**src/rtl/q3_pkg.sv**
```systemverilog
// Shared types for the window tally block.
//   CNT_W       : width of the per-frame hit count
//   FIFO_DEPTH  : number of result records buffered ahead of the consumer
//   tally_state_t / tally_rec_t : FSM state and result record layout
package q3_pkg;
  localparam int CNT_W      = 4;
  localparam int FIFO_DEPTH = 2;

  typedef enum logic {IDLE, COLLECT} tally_state_t;

  typedef struct packed {
    logic [7:0]       frame_id;
    logic [CNT_W-1:0] hits;
  } tally_rec_t;
endpackage

```
**src/rtl/q3_result_fifo.sv**
```systemverilog
// Two-entry first-in first-out buffer of tally records.
//   clk, resetn : clock, asynchronous active-low reset (contents cleared)
//   push, din   : write request and record; ignored when full unless popping
//   pop         : read request; ignored when empty
//   full, empty : occupancy flags
//   head        : oldest record, held stable until popped
module q3_result_fifo
  import q3_pkg::*;
(
  input  logic       clk,
  input  logic       resetn,
  input  logic       push,
  input  tally_rec_t din,
  input  logic       pop,
  output logic       full,
  output logic       empty,
  output tally_rec_t head
);

  tally_rec_t mem_q [FIFO_DEPTH];
  logic       wr_ptr_q;
  logic       rd_ptr_q;
  logic [1:0] cnt_q;
  logic       do_push;
  logic       do_pop;

  assign empty   = (cnt_q == 2'd0);
  assign full    = (cnt_q == 2'(FIFO_DEPTH));
  assign do_pop  = pop & ~empty;
  // A pop on the same edge frees the slot, so a push into a full buffer still lands.
  assign do_push = push & (~full | do_pop);
  assign head    = mem_q[rd_ptr_q];

  always_ff @(posedge clk or negedge resetn) begin
    if (!resetn) begin
      for (int i = 0; i < FIFO_DEPTH; i++) mem_q[i] <= '0;
      wr_ptr_q <= 1'b0;
      rd_ptr_q <= 1'b0;
      cnt_q    <= 2'd0;
    end else begin
      if (do_push) begin
        mem_q[wr_ptr_q] <= din;
        wr_ptr_q        <= ~wr_ptr_q;
      end
      if (do_pop) rd_ptr_q <= ~rd_ptr_q;
      cnt_q <= cnt_q + 2'(do_push) - 2'(do_pop);
    end
  end

endmodule

```
**src/rtl/q3_window_tally.sv**
```systemverilog
// Tallies qualifying detector windows per frame, queues one record per frame,
// and flags runs of consecutive qualifying windows.
//   clk, resetn        : clock, asynchronous active-low reset
//   en                 : 1 = collect, 0 = abandon partial frame and idle
//   win_valid, win_hit : window strobe and its qualify flag
//   res_ready          : consumer accepts head record
//   res_valid, res_hits, res_frame_id : head record of the result buffer
//   run_alarm          : run of hit windows reached RUN_THRESH
//   drop               : one-cycle pulse, completed frame lost to a full buffer
//   busy               : collecting
//
// state   | meaning
// IDLE    | not counting; windows ignored
// COLLECT | counting windows into the current frame
module q3_window_tally
  import q3_pkg::*;
#(
  parameter int FRAME_WINDOWS = 8,
  parameter int RUN_THRESH    = 3
) (
  input  logic             clk,
  input  logic             resetn,
  input  logic             en,
  input  logic             win_valid,
  input  logic             win_hit,
  input  logic             res_ready,
  output logic             res_valid,
  output logic [CNT_W-1:0] res_hits,
  output logic [7:0]       res_frame_id,
  output logic             run_alarm,
  output logic             drop,
  output logic             busy
);

  localparam int RUN_W = $clog2(RUN_THRESH + 1);

  tally_state_t     state_q, state_d;
  logic [7:0]       win_cnt_q, win_cnt_d;
  logic [CNT_W-1:0] hit_cnt_q, hit_cnt_d;
  logic [RUN_W-1:0] run_cnt_q, run_cnt_d;
  logic [7:0]       frame_id_q, frame_id_d;
  logic             run_alarm_q, run_alarm_d;
  logic             drop_q, drop_d;

  logic             push;
  logic             fifo_full;
  logic             fifo_empty;
  logic [CNT_W-1:0] hit_inc;
  tally_rec_t       push_rec;
  tally_rec_t       head;

  assign hit_inc  = hit_cnt_q + CNT_W'(win_hit);
  assign push_rec = '{frame_id: frame_id_q, hits: hit_inc};

  always_comb begin
    state_d     = state_q;
    win_cnt_d   = win_cnt_q;
    hit_cnt_d   = hit_cnt_q;
    run_cnt_d   = run_cnt_q;
    frame_id_d  = frame_id_q;
    run_alarm_d = 1'b0;
    drop_d      = 1'b0;
    push        = 1'b0;
    case (state_q)
      IDLE: begin
        if (en) state_d = COLLECT;
      end
      COLLECT: begin
        if (!en) begin
          state_d   = IDLE;
          win_cnt_d = '0;
          hit_cnt_d = '0;
          run_cnt_d = '0;
        end else begin
          if (win_valid) begin
            if (!win_hit)                                 run_cnt_d = '0;
            else if (run_cnt_q != RUN_W'(RUN_THRESH))     run_cnt_d = run_cnt_q + 1'b1;
            if (win_cnt_q == 8'(FRAME_WINDOWS - 1)) begin
              push       = 1'b1;
              win_cnt_d  = '0;
              hit_cnt_d  = '0;
              frame_id_d = frame_id_q + 8'd1;
              // When full the head is valid, so res_ready alone decides whether a slot frees up.
              drop_d     = fifo_full & ~res_ready;
            end else begin
              win_cnt_d  = win_cnt_q + 8'd1;
              hit_cnt_d  = hit_inc;
            end
          end
          run_alarm_d = (run_cnt_d >= RUN_W'(RUN_THRESH));
        end
      end
      default: state_d = IDLE;
    endcase
  end

  always_ff @(posedge clk or negedge resetn) begin
    if (!resetn) begin
      state_q     <= IDLE;
      win_cnt_q   <= '0;
      hit_cnt_q   <= '0;
      run_cnt_q   <= '0;
      frame_id_q  <= '0;
      run_alarm_q <= 1'b0;
      drop_q      <= 1'b0;
    end else begin
      state_q     <= state_d;
      win_cnt_q   <= win_cnt_d;
      hit_cnt_q   <= hit_cnt_d;
      run_cnt_q   <= run_cnt_d;
      frame_id_q  <= frame_id_d;
      run_alarm_q <= run_alarm_d;
      drop_q      <= drop_d;
    end
  end

  q3_result_fifo u_fifo (
    .clk    (clk),
    .resetn (resetn),
    .push   (push),
    .din    (push_rec),
    .pop    (res_ready),
    .full   (fifo_full),
    .empty  (fifo_empty),
    .head   (head)
  );

  assign res_valid    = ~fifo_empty;
  assign res_hits     = head.hits;
  assign res_frame_id = head.frame_id;
  assign run_alarm    = run_alarm_q;
  assign drop         = drop_q;
  assign busy         = (state_q == COLLECT);

endmodule

```
**config.mk**
```make
export PLATFORM = asap7
export DESIGN_NAME = q3_window_tally
export DESIGN_NICKNAME = d
export VERILOG_FILES = /design/src/rtl/q3_pkg.sv /design/src/rtl/q3_result_fifo.sv /design/src/rtl/q3_window_tally.sv
export SDC_FILE = /design/constraint.sdc
export NUM_CORES = 1
export LEC_CHECK = 0
export BUFFER_PORTS_ARGS = -buffer_cell BUFx2_ASAP7_75t_R
export CORE_MARGIN = 1
export CORE_UTILIZATION = 65
export CORNER = TC
export DETAILED_ROUTE_END_ITERATION = 6
export PLACE_DENSITY = 0.95
export SLEW_MARGIN = 40
export SYNTH_ARGS = -nofsm -noshare
export SYNTH_HDL_FRONTEND = slang
export SYNTH_SLANG_ARGS = --single-unit
```
**constraint.sdc**
```tcl
# times in ps, capacitances in fF
create_clock -name clk -period 650 [get_ports clk]
set_clock_uncertainty 10 [all_clocks]
set_input_delay 97.5 -clock clk [delete_from_list [all_inputs] [get_ports clk]]
set_output_delay 97.5 -clock clk [all_outputs]
set_load 0.5 [all_outputs]
```
---- After elaboration in Yosys (flattened, before gate mapping) ----
Index checks and enable logic that the tools add are counted.
storage, ports and cells
  memory bits (writable) .................. 0
  ROM bits ................................ 0
  bits in latches ......................... 0
  memories kept ........................... 0
  input bits .............................. 6
  register bits ........................... 53
operators by class
  $mul .................................... 0
  $lt $le $gt $ge ......................... 4
  div/mod/pow operators ................... 0
  mux-type cells .......................... 29
  eq/ne operators ......................... 4
  shifts and indexed selects .............. 0
  bitwise gates (word level) .............. 11
  reduce and logical (&&, ||, !) cells .... 4
  add/subtract/negate cells ............... 6
operators by type and width
  cell                                                         count
  2-to-1 mux 12 bit                                            4
  bitwise mux 24 bit                                           1
  2-to-1 mux 8 bit                                             3
  adder 8 x 1 -> 8 bit (second input constant)                 2
  demux 12 bit (select 1 bit)                                  1
  2-to-1 mux 2 bit                                             6
  2-to-1 mux 4 bit                                             3
  2-to-1 mux 1 bit                                             11
  == test 8 x 3 -> 1 bit (second input constant)               1
  >= comparator 2 bit (second input constant)                  3
  inverter 1 bit                                               5
  adder 4 x 1 -> 4 bit                                         1
  inverter 1 -> 2 bit                                          2
  AND reduction 4 bit                                          1
  AND 1 bit                                                    3
  adder 2 x 1 -> 2 bit                                         1
  adder 2 x 1 -> 2 bit (second input constant)                 1
  == test 2 bit (second input constant)                        1
  logical NOT 2 bit                                            1
  less-than comparator 2 x 1 -> 1 bit (second input constant)  1
  inequality test 2 x 1 -> 1 bit (second input constant)       1
  inequality test 2 bit (second input constant)                1
  AND reduction 2 bit                                          1
  subtractor 2 x 1 -> 2 bit                                    1
  other kinds (2)                                              2

---- Depth between registers and ports, before layout ----
Gate-level depths: netlist of the first run.
  depth after elaboration ................. 9
  gate-level depth with buffers ........... 7
  gate-level depth less buffers ........... 4

---- Cells and area by module ----
Synthesis of the first run repeated with hierarchy kept, for this count alone.
second synthesis, totals
  cell total of the unflattened synthesis .. 288
  area total of the unflattened synthesis .. 41.363 µm²
modules (own cells, without submodules)
  module           cells an instance  times used  area each (µm²)  seq. area each (µm²)
  q3_result_fifo   151                1           21.651           10.614
  q3_window_tally  137                1           19.712           9.477

---- Least setup slack after synthesis of the first run ----
No wires, ideal clock.
  path kind ............................... input port to flip-flop
  start point ............................. input win_valid
  end point ............................... register frame_id_q[7]
  data arrival time ....................... 253.2 ps
  library setup time ...................... 28.6 ps
  path slack .............................. 358.2 ps
  data required time ...................... 611.4 ps
  buffers on the path ..................... 2
  stages .................................. 5
  path through ............................ BUFx2 > AND5x2 > BUFx6f > AND5x2 > XNOR2x1
between the ends
  word-level cells in the longest chain between the ends .. 1
RTL lines
  element                               line                    text
  start, declared                       q3_window_tally.sv:24   input logic win_valid,
  AND reduction 4 bit (no source line)  n/a
  end signal, assigned                  q3_window_tally.sv:111  frame_id_q <= frame_id_d;
  end, declared                         q3_window_tally.sv:41   logic [7:0] frame_id_q, frame_id_d;
No other way between the ends.
A chain may end at the register's enable or synchronous reset.

---- Worst setup path after layout of the first run ----
  start point ............................. register win_cnt_q[0]
  end point ............................... register u_fifo.mem_q[3] (netlist bit)
between the ends
  word-level cells in the longest chain between the ends .. 6
RTL lines
  element                        line                    text
  start, declared                q3_window_tally.sv:38   logic [7:0] win_cnt_q, win_cnt_d;
  start signal, assigned         q3_window_tally.sv:108  win_cnt_q <= win_cnt_d;
  == test 8 x 3 -> 1 bit         q3_window_tally.sv:78   if (win_cnt_q == 8'(FRAME_WINDOWS - 1)) begin
  2-to-1 mux 1 bit               q3_window_tally.sv:78
  2-to-1 mux 1 bit               q3_window_tally.sv:75   if (win_valid) begin
  2-to-1 mux 1 bit               q3_window_tally.sv:69   if (!en) begin
  2-to-1 mux 1 bit               q3_window_tally.sv:64   case (state_q)
  AND 1 bit                      q3_result_fifo.sv:31    assign do_push = push & (~full | do_pop);
  end signal, assigned by index  q3_result_fifo.sv:42    mem_q[wr_ptr_q] <= din;
  end, declared                  q3_result_fifo.sv:20    tally_rec_t mem_q [FIFO_DEPTH];
No other way between the ends.

==> flow_summary.ini, run 1 <==
[floorplan]
core_um2 = 62.6
ios = 22
die_w_um = 10.0
initial_core_util = 0.673
chipHeight_um = 10.0
dieArea_um2 = 101
rows = 29

[sta]
setup_violations = 0
tightest_slew_ps = 156
finalHoldViolCount = 0
rsz0062_at_grt = false
fin_crit_ps = 398
period_share = 0.613
slew_viol_final = 0
maxSlewHeadroom = 0.513
fmax_mhz = 2510
tns_ps = 0

[layout]
drive_above_1_share = 0.233
syn_to_final_growth_pct = 11.2
nets = 352
num-fill-cells = 293
regArea_um2 = 20.1
multiInputGateArea_um2 = 18.6
antenna_cells = 0

[cts]
ctsRootBufferMaster = BUFx2
cts_made_buffers = 5
tritoncts = done
hold_buffers = 0
clk_path_buf_depth = 2
clock_latency_ps = 59
clock_sinks = 53
clk_pin_slew_ps = 49
cts_setup_buffers = 0
cts.repair.resized = 0
htree_levels = 2

[worst_setup_path]
rrSetupSlack_ps = 252
worstSetupPathType = reg2reg
cp.arrival_ps = 432
path_max_fanout = 40
r2r-start = win_cnt_q[0]
startpoint_type = flop
required_ps = 684
r2r-end = u_fifo.mem_q[3]
end_kind = flop
worstRegToRegCells = 4

[route]
wl_per_cell_um = 1.64
dr.pass1.iters = 4
drc = 0
dr_wl_m4_um = 68
vias_per_cell = 6.69
wl_m3_um = 359
wl_um = 666
detail-route-antenna-nets = 0
route.vias.total = 2709
dr.first_iter.drc_count = 60
wl_m2_um = 220

[synthesis]
yosys.area_share.simple = 0.182
synth.distinct_cells = 32
synth_compound_area_frac = 0.216
synthesis.area_um2 = 42.1
async_flop_share = 1.00
synth_top_area_cell = DFFASRHQNx1
synth_adder_area_share = 0
syn_inst = 283
synth.avg_cell_area_um2 = 0.149
yosysSeqAreaShare = 0.477
yosys.area.top_type_share = 0.477
ys_ff_latch = 53
synth_warnings = 1
synth_xor_area_frac = 0.0422
synthFlopType = DFFASRHQNx1
synth_comb_area_leader = compound AO/OA/AOI/OAI gates
synth_area_leaders = DFFASRHQNx1 (48%), OA21x2 (6.5%), AOI21x1 (5.5%), AND3x1 (5.4%), NAND2x1 (4.2%)

[run_status]
status = completed

[place]
hpwl_um = 477
io_buffers = 21
gp_congestion = 0.557

[pwr]
ir_drop_uv = 1560
p_total_uw = 223
power_density_mw_per_mm2 = 4760
leakagePower_nw = 34.6

[global_routing]
grt_pass1_wl_um = 1140
grt_max_degree = 54
grt_usage = 0.0862
overflow = 0
grt_pass1_vias = 2489

[worst_hold_path]
min_path_cells = 1
min_path_type = in2reg
min_from = en
holdPathEnd = busy

[job]
max_cap_viol_count = 0
==> synthesized netlist by cell type, types with 5 or more instances <==
cell type and count:
AND4x1 5, DFFASRHQNx1 53, XNOR2x2 9, OAI21x1 5
OR3x1 7, INVx1 39, OA21x2 27, AO21x1 16
NOR2x1 7, AOI21x1 20, NAND2x1 20, AND3x1 26
AO32x1 5, BUFx2 13
==> flip-flops by register name (all words and copies together), names as in the netlist <==
register	flops
drop	1
hit_cnt_q	4
run_alarm	1
u_fifo.cnt_q	2
u_fifo.rd_ptr_q	1
run_cnt_q	2
frame_id_q	8
busy	1
u_fifo.wr_ptr_q	1
win_cnt_q	8
u_fifo.mem_q	24
==> worst max path at each step <==
stage | startpoint | end | slack, ps | cells after the start
after global placement | en | u_fifo.mem_q[1] | 262 | 4
after global routing | win_cnt_q[0] | u_fifo.mem_q[3] | 241 | 4
after floorplan | win_valid | frame_id_q[7] | 358 | 5
after CTS | win_cnt_q[0] | u_fifo.mem_q[3] | 257 | 4
after detailed placement | en | u_fifo.mem_q[3] | 255 | 4
final | win_cnt_q[0] | u_fifo.mem_q[3] | 252 | 4
==> area by class of cell <==
| class | count | area share |
|---|---|---|
| Clock buffer | 6 | 0.00933 |
| Clock inverter | 2 | 0.00373 |
| Inverter | 40 | 0.0376 |
| Multi-Input combinational cell | 170 | 0.396 |
| Sequential cell | 53 | 0.429 |
| Tap cell | 58 | 0.0361 |
| Tie cell | 53 | 0.0495 |
| Timing Repair Buffer | 23 | 0.0386 |
==> per-stage QoR <==
step | utilization | area [µm²] | hold WS (ps) | std cells | worst slack, ps
3_5_place_dp | 0.739 | 46.2 | 48.4 | 397 | 255
5_1_grt | 0.749 | 46.9 | 37.9 | 405 | 241
6_report | 0.749 | 46.9 | 42.9 | 405 | 252
2_1_floorplan | - | 44.4 | 46.1 | 335 | 358
4_1_cts | 0.749 | 46.9 | 39.8 | 405 | 257
3_3_place_gp | 0.735 | 46.0 | 48.2 | 395 | 262
==> kinds of logic after synthesis <==
logic type      Yosys count
other cells               1
xor+xnor                 11
flops                    53
compound gates           81
simple gates             78
buf+inv                  59
==> cells in the final DEF, fill, tap and decap left out <==
| cell | instances |
|---|---|
| AOI21x1 | 20 |
| BUFx4f | 1 |
| OR3x1 | 7 |
| NOR2x1 | 7 |
| OA211x2 | 1 |
| TIEHIx1 | 53 |
| AOI211x1 | 3 |
| AND5x1 | 1 |
| INVx1 | 39 |
| AND5x2 | 3 |
| OA21x2 | 27 |
| OR5x1 | 2 |
| AO21x1 | 16 |
| OAI21x1 | 5 |
| XOR2x2 | 1 |
| INVx4 | 2 |
| AND2x2 | 3 |
| AO31x2 | 1 |
| INVx2 | 1 |
| XNOR2x1 | 1 |
| AO221x1 | 1 |
| OA31x2 | 2 |
| XNOR2x2 | 9 |
| DFFASRHQNx1 | 53 |
| AND3x1 | 26 |
| BUFx6f | 1 |
| BUFx2 | 26 |
| NAND2x1 | 20 |
| OR2x2 | 2 |
| AND4x1 | 5 |
| NOR3x1 | 1 |
| OR4x1 | 1 |
| BUFx3 | 1 |
| AO32x1 | 5 |
==> worst max-delay path, cell delays in order, from the launching register on <==
cell         delay (ps)
DFFASRHQNx1          95
NOR3x1               39
AND5x2               84
NAND2x1             103
OA21x2               46
==> metal layers <==
layer,vias to the layer above,GRT usage,part of all wire
M1,1024,-,-
M2,1472,0.189,0.33
M3,188,0.188,0.54
M4,25,0.0180,0.10
M5,0,0.0247,0.026
M6,0,0,0
M7,-,0,0
==> power by group <==
part	leakage [nW]	total [mW]	switching [mW]	internal (mW)
clock network	0.614	0.0416	0.0307	0.0109
registers	9.37	0.112	0.0177	0.0938
logic	24.6	0.0697	0.0366	0.0331
Power figures use the tool's default switching activity.
==> run 2, diff against run 1 <==
ABC_AREA = 1   (was unset)
CORE_UTILIZATION = 61   (was 65)
PLACE_DENSITY = 0.93   (was 0.95)
clock period = 400 ps   (was 650 ps; I/O delays follow)
==> run 2 against run 1 <==
Sequential power decreased by 4%; register-to-register slack worse by 180 ps; synthesized cell count increased by 18%; critical endpoint is now u_fifo.mem_q[16]; clock-buffer cell count grew 1; clock power is 67% higher; highest routed layer unchanged; non-clock buffer count rose by 3; largest cell class is now multi-input combinational cells; largest power group unchanged.
==> flow_summary.ini, run 2 <==
[run_status]
status = completed

[floorplan]
chipHeight_um = 11.1
initial_core_util = 0.623
ios = 22
core_um2 = 80.4
rows = 33
dieArea_um2 = 122
die_w_um = 11.1

[worst_setup_path]
cp.arrival_ps = 354
worstSetupPathType = reg2reg
r2r-start = win_cnt_q[5]
rrSetupSlack_ps = 75
worstRegToRegCells = 7
required_ps = 429
end_kind = flop
path_max_fanout = 26
r2r-end = u_fifo.mem_q[16]
startpoint_type = flop

[sta]
finalWorstSetupSlack_ps = 74.7
fin_crit_ps = 325
period_share = 0.813
tns_ps = 0
slew_viol_final = 0
setup_violations = 0
maxSlewHeadroom = 0.492
rsz0062_at_grt = false
fmax_mhz = 3070
tightest_slew_ps = 162
finalHoldViolCount = 0

[pwr]
ir_drop_uv = 2200
p_total_uw = 227
leakagePower_nw = 38.8
power_density_mw_per_mm2 = 4140

[layout]
largest_registers = u_fifo.mem_q (24), frame_id_q (8), win_cnt_q (8)
num-fill-cells = 364
largest_reg_flops = 24
final_common_cell = INVx1
drive_above_1_share = 0.229
postLayoutCellArea_um2 = 54.8
mostFrequentLayoutCells = INVx1 (55), DFFASRHQNx1 (53), TIEHIx1 (53), NOR2x1 (30), OAI21x1 (30)
nets = 412
antenna_cells = 0
fin_util = 0.682
largest_register = u_fifo.mem_q
syn_to_final_growth_pct = 9.59

[global_routing]
overflow = 0
grt_pass1_vias = 2775
grt_max_degree = 54
grt_usage = 0.0776
top_usage_layer = M3
grt_use_m3 = 0.174
grt_pass1_wl_um = 1260
grt_util_m2 = 0.165
use_m4 = 0.0168

[cts]
clk_path_buf_depth = 2
htree_levels = 2
cts_made_buffers = 5
clk_pin_slew_ps = 44
cts_setup_buffers = 0
clock_sinks = 53
hold_buffers = 1
clock_latency_ps = 57
ctsRootBufferMaster = BUFx2
cts.repair.resized = 0
tritoncts = done

[place]
gp_congestion = 0.544
io_buffers = 21
dp_slack_ps = 78.9
hpwl_um = 556
place_area_um2 = 54.1

[synthesis]
yosys.area.top_type_share = 0.402
synth_top_area_cell = DFFASRHQNx1
synth_warnings = 1
syn_inst = 335
synthesis.area_um2 = 50.0
synthFlopType = DFFASRHQNx1
synth.avg_cell_area_um2 = 0.149
synth_common_cells = INVx1 (55), DFFASRHQNx1 (53), NOR2x1 (30), OAI21x1 (30)
yosysMostFrequentCell = INVx1
synth.distinct_cells = 36
async_flop_share = 1.00
ys_ff_latch = 53
synth_area_leaders = DFFASRHQNx1 (40%), NAND3x1 (8.3%), NAND2x2 (7.6%), OAI21x1 (7.0%), NOR2x1 (5.2%)
yosysSeqAreaShare = 0.402

[route]
dr.first_iter.drc_count = 103
detail-route-antenna-nets = 0
drc = 0
wl_um = 731
wl_per_cell_um = 1.55
route.vias.total = 2926
vias_per_cell = 6.20
dr.pass1.iters = 6

[job]
max_cap_viol_count = 0

[worst_hold_path]
min_path_type = in2async
[run 2: cell types whose count changed after synthesis, sizes merged, moves of 5 or more]
cell and change:
NAND2 +28, NAND3 +28, NOR2 +27, OAI21 +25, AND3 -24, OA21 -24
INV +22, AOI21 -17, XOR2 +11, XNOR2 -9, AO21 +6, AND4 -5
BUF -5
[run 2: power breakdown]
| group | internal (mW) | leakage, nW | switching [mW] | total (mW) |
|---|---|---|---|---|
| Combinational | 0.0140 | 30.1 | 0.0357 | 0.0497 |
| Clock | 0.0237 | 0.648 | 0.0457 | 0.0694 |
| Sequential | 0.102 | 8.03 | 0.00608 | 0.108 |
| Total | 0.139 | 38.8 | 0.0875 | 0.227 |
[run 2: cell families after synthesis]
kind of cell	Yosys count	synth area share
simple gates	123	0.306
buf+inv	76	0.0985
compound gates	69	0.151
flops	53	0.402
xor+xnor	13	0.0420
other cells	1	0.000874
[run 2: worst max-delay path, cell delays in order (launching register included)]
cell         delay, ps
DFFASRHQNx1         93
NAND2x2             23
INVx1               12
NAND2x1             17
NOR2x2              21
NAND3x2             69
OAI21x1             31
NAND2x2             19
[run 2: metal layers]
| metal | share of wire | wire length [µm] | up-vias |
|---|---|---|---|
| M1 | - | - | 1133 |
| M2 | 0.34 | 245 | 1609 |
| M3 | 0.55 | 405 | 169 |
| M4 | 0.085 | 62 | 15 |
| M5 | 0.025 | 18 | 0 |
| M6 | 0 | 0 | 0 |
| M7 | 0 | 0 | - |
[run 2: layout make-up]
cell class / instances / area, µm² / area share
well taps: 66 / 1.92 / 0.0351
multi-input cells: 205 / 25.0 / 0.455
flip-flops and latches: 53 / 20.1 / 0.366
tie cells: 53 / 2.32 / 0.0423
clock buffers: 7 / 0.612 / 0.0112
repair buffers: 26 / 2.03 / 0.0370
inverters: 62 / 2.89 / 0.0527
[run 2: worst max-delay path by stage]
stage	start	to	slack [ps]	cells after the start
global placement	en	u_fifo.mem_q[16]	86	8
CTS	win_cnt_q[5]	u_fifo.mem_q[16]	76	7
floorplan	win_cnt_q[5]	u_fifo.mem_q[16]	128	8
finish	win_cnt_q[5]	u_fifo.mem_q[16]	75	7
global route	win_cnt_q[5]	u_fifo.mem_q[16]	60	7
detailed placement	en	u_fifo.mem_q[16]	79	8
[run 2: stage by stage]
| stage | hold slack, ps | std cells |
|---|---|---|
| after floorplan | 28.8 | 387 |
| after global placement | 49.6 | 464 |
| after detailed placement | 50.7 | 464 |
| after CTS | 8.79 | 472 |
| after global routing | 5.45 | 472 |
| final | 7.73 | 472 |
==> run 3, diff against run 2 <==
clock period = 340 ps   (was 400 ps; I/O delays follow)
==> run 3 against run 2 <==
The flow now finishes with violations (hold timing); total power rose by 21%; core utilization rose by 0.69 points; largest cell class unchanged; global-route usage decreased by 0.39 points; clock-buffer cell count decreased by 1; largest power group unchanged; sequential power is 18% higher; sequential cell count unchanged; clock power grew 27%; critical path type is now reg2out.
==> flow_summary.ini, run 3 (synthesis results as in run 2) <==
[route]
drc = 0
wl_um = 693
dr.first_iter.drc_count = 64
dr.pass1.iters = 3
detail-route-antenna-nets = 0
vias_per_cell = 6.10
wl_per_cell_um = 1.45
route.vias.total = 2909

[worst_setup_path]
r2r-start = win_cnt_q[5]
r2r-end = u_fifo.cnt_q[1]
worstSetupPathType = reg2out
rrSetupSlack_ps = 45
cp.arrival_ps = 248
path_max_fanout = 24
end_kind = output port
startpoint_type = flop
required_ps = 279
worstRegToRegCells = 7

[sta]
fin_crit_ps = 309
maxSlewHeadroom = 0.471
setup_violations = 0
tns_ps = 0
rsz0062_at_grt = false
fmax_mhz = 3240
fin_worst_hold_slack_ps = -5.95
finalHoldViolCount = 7
tightest_slew_ps = 169
period_share = 0.909
slew_viol_final = 0

[floorplan]
dieArea_um2 = 122
ios = 22
die_w_um = 11.1
core_um2 = 80.4
initial_core_util = 0.623
chipHeight_um = 11.1
rows = 33

[cts]
clock_latency_ps = 59
ctsRootBufferMaster = BUFx2
hold_buffers = 2
tritoncts = done
clock_sinks = 53
clk_path_buf_depth = 2
clk_pin_slew_ps = 49
cts_made_buffers = 5
htree_levels = 2
cts.repair.resized = 0
cts_setup_buffers = 0

[layout]
antenna_cells = 0
drive_above_1_share = 0.238
largest_reg_flops = 24
layout.cells.non_filler = 477
final_common_cell = INVx1
largest_registers = u_fifo.mem_q (24), frame_id_q (8), win_cnt_q (8)
syn_to_final_growth_pct = 10.7
nets = 416
largest_register = u_fifo.mem_q
mostFrequentLayoutCells = INVx1 (55), DFFASRHQNx1 (53), TIEHIx1 (53), NOR2x1 (30), OAI21x1 (30)

[global_routing]
grt_pass1_wl_um = 1220
grt_pass1_vias = 2866
overflow = 0
grt_usage = 0.0738
grt_max_degree = 54

[job]
max_cap_viol_count = 0

[run_status]
status = finished with violations
violations = hold timing

[pwr]
power_density_mw_per_mm2 = 4940
leakagePower_nw = 40.0
ir_drop_uv = 2540

[place]
placedCellCount = 467
io_buffers = 21
gp_congestion = 0.537
hpwl_um = 533

[worst_hold_path]
min_path_type = in2async
run 3: power breakdown:
| group | internal, mW | switching [mW] | total [mW] |
|---|---|---|---|
| clock network | 0.0299 | 0.0584 | 0.0884 |
| registers | 0.120 | 0.00711 | 0.127 |
| logic | 0.0166 | 0.0418 | 0.0584 |
| total | 0.166 | 0.107 | 0.273 |
run 3: worst max-delay path by stage:
stage / from / end / slack, ps / cells past startpoint
after floorplan: win_cnt_q[5] / u_fifo.mem_q[16] / 68 / 8
after global placement: win_cnt_q[5] / u_fifo.cnt_q[1] / 58 / 7
after detailed placement: win_cnt_q[0] / u_fifo.cnt_q[1] / 52 / 8
after CTS: u_fifo.rd_ptr_q / res_hits[0] / 30 / 4
after global routing: u_fifo.rd_ptr_q / res_hits[0] / 18 / 4
final: u_fifo.rd_ptr_q / res_hits[0] / 31 / 4
run 3: area by class of cell:
type                       instances  area [µm²]
multi-input combinational        205        25.0
timing repair buffer              30        2.48
inverter                          62        2.89
fill                             375        25.0
sequential                        53        20.1
tie                               53        2.32
clock inverter                     2       0.146
tap                               66        1.92
clock buffer                       6       0.569
run 3: per-layer routing:
| metal | routed length (µm) | vias up | GRT usage |
|---|---|---|---|
| M1 | - | 1142 | - |
| M2 | 246 | 1645 | 0.159 |
| M3 | 388 | 102 | 0.164 |
| M4 | 42 | 20 | 0.0168 |
| M5 | 16 | 0 | 0.0184 |
| M6 | 0 | 0 | 0 |
| M7 | 0 | - | 0 |
run 3: critical path: stages, from the launching register on:
cell         delay [ps]
DFFASRHQNx1          70
BUFx3                46
NOR2x1               20
AO21x1               25
BUFx2                19
run 3: per-stage QoR:
stage                     setup WS, ps  hold slack [ps]  area [µm²]  total power, mW  utilization
after floorplan                   68.3             19.8        52.3            0.181            -
after global placement            58.5             49.8        54.5            0.188        0.678
after detailed placement          52.5             50.8        54.5            0.189        0.678
after CTS                         30.1             2.26        55.4            0.275        0.689
after global routing              17.5             1.56        55.4            0.284        0.689
final                             31.0            -5.95        55.4            0.273        0.689
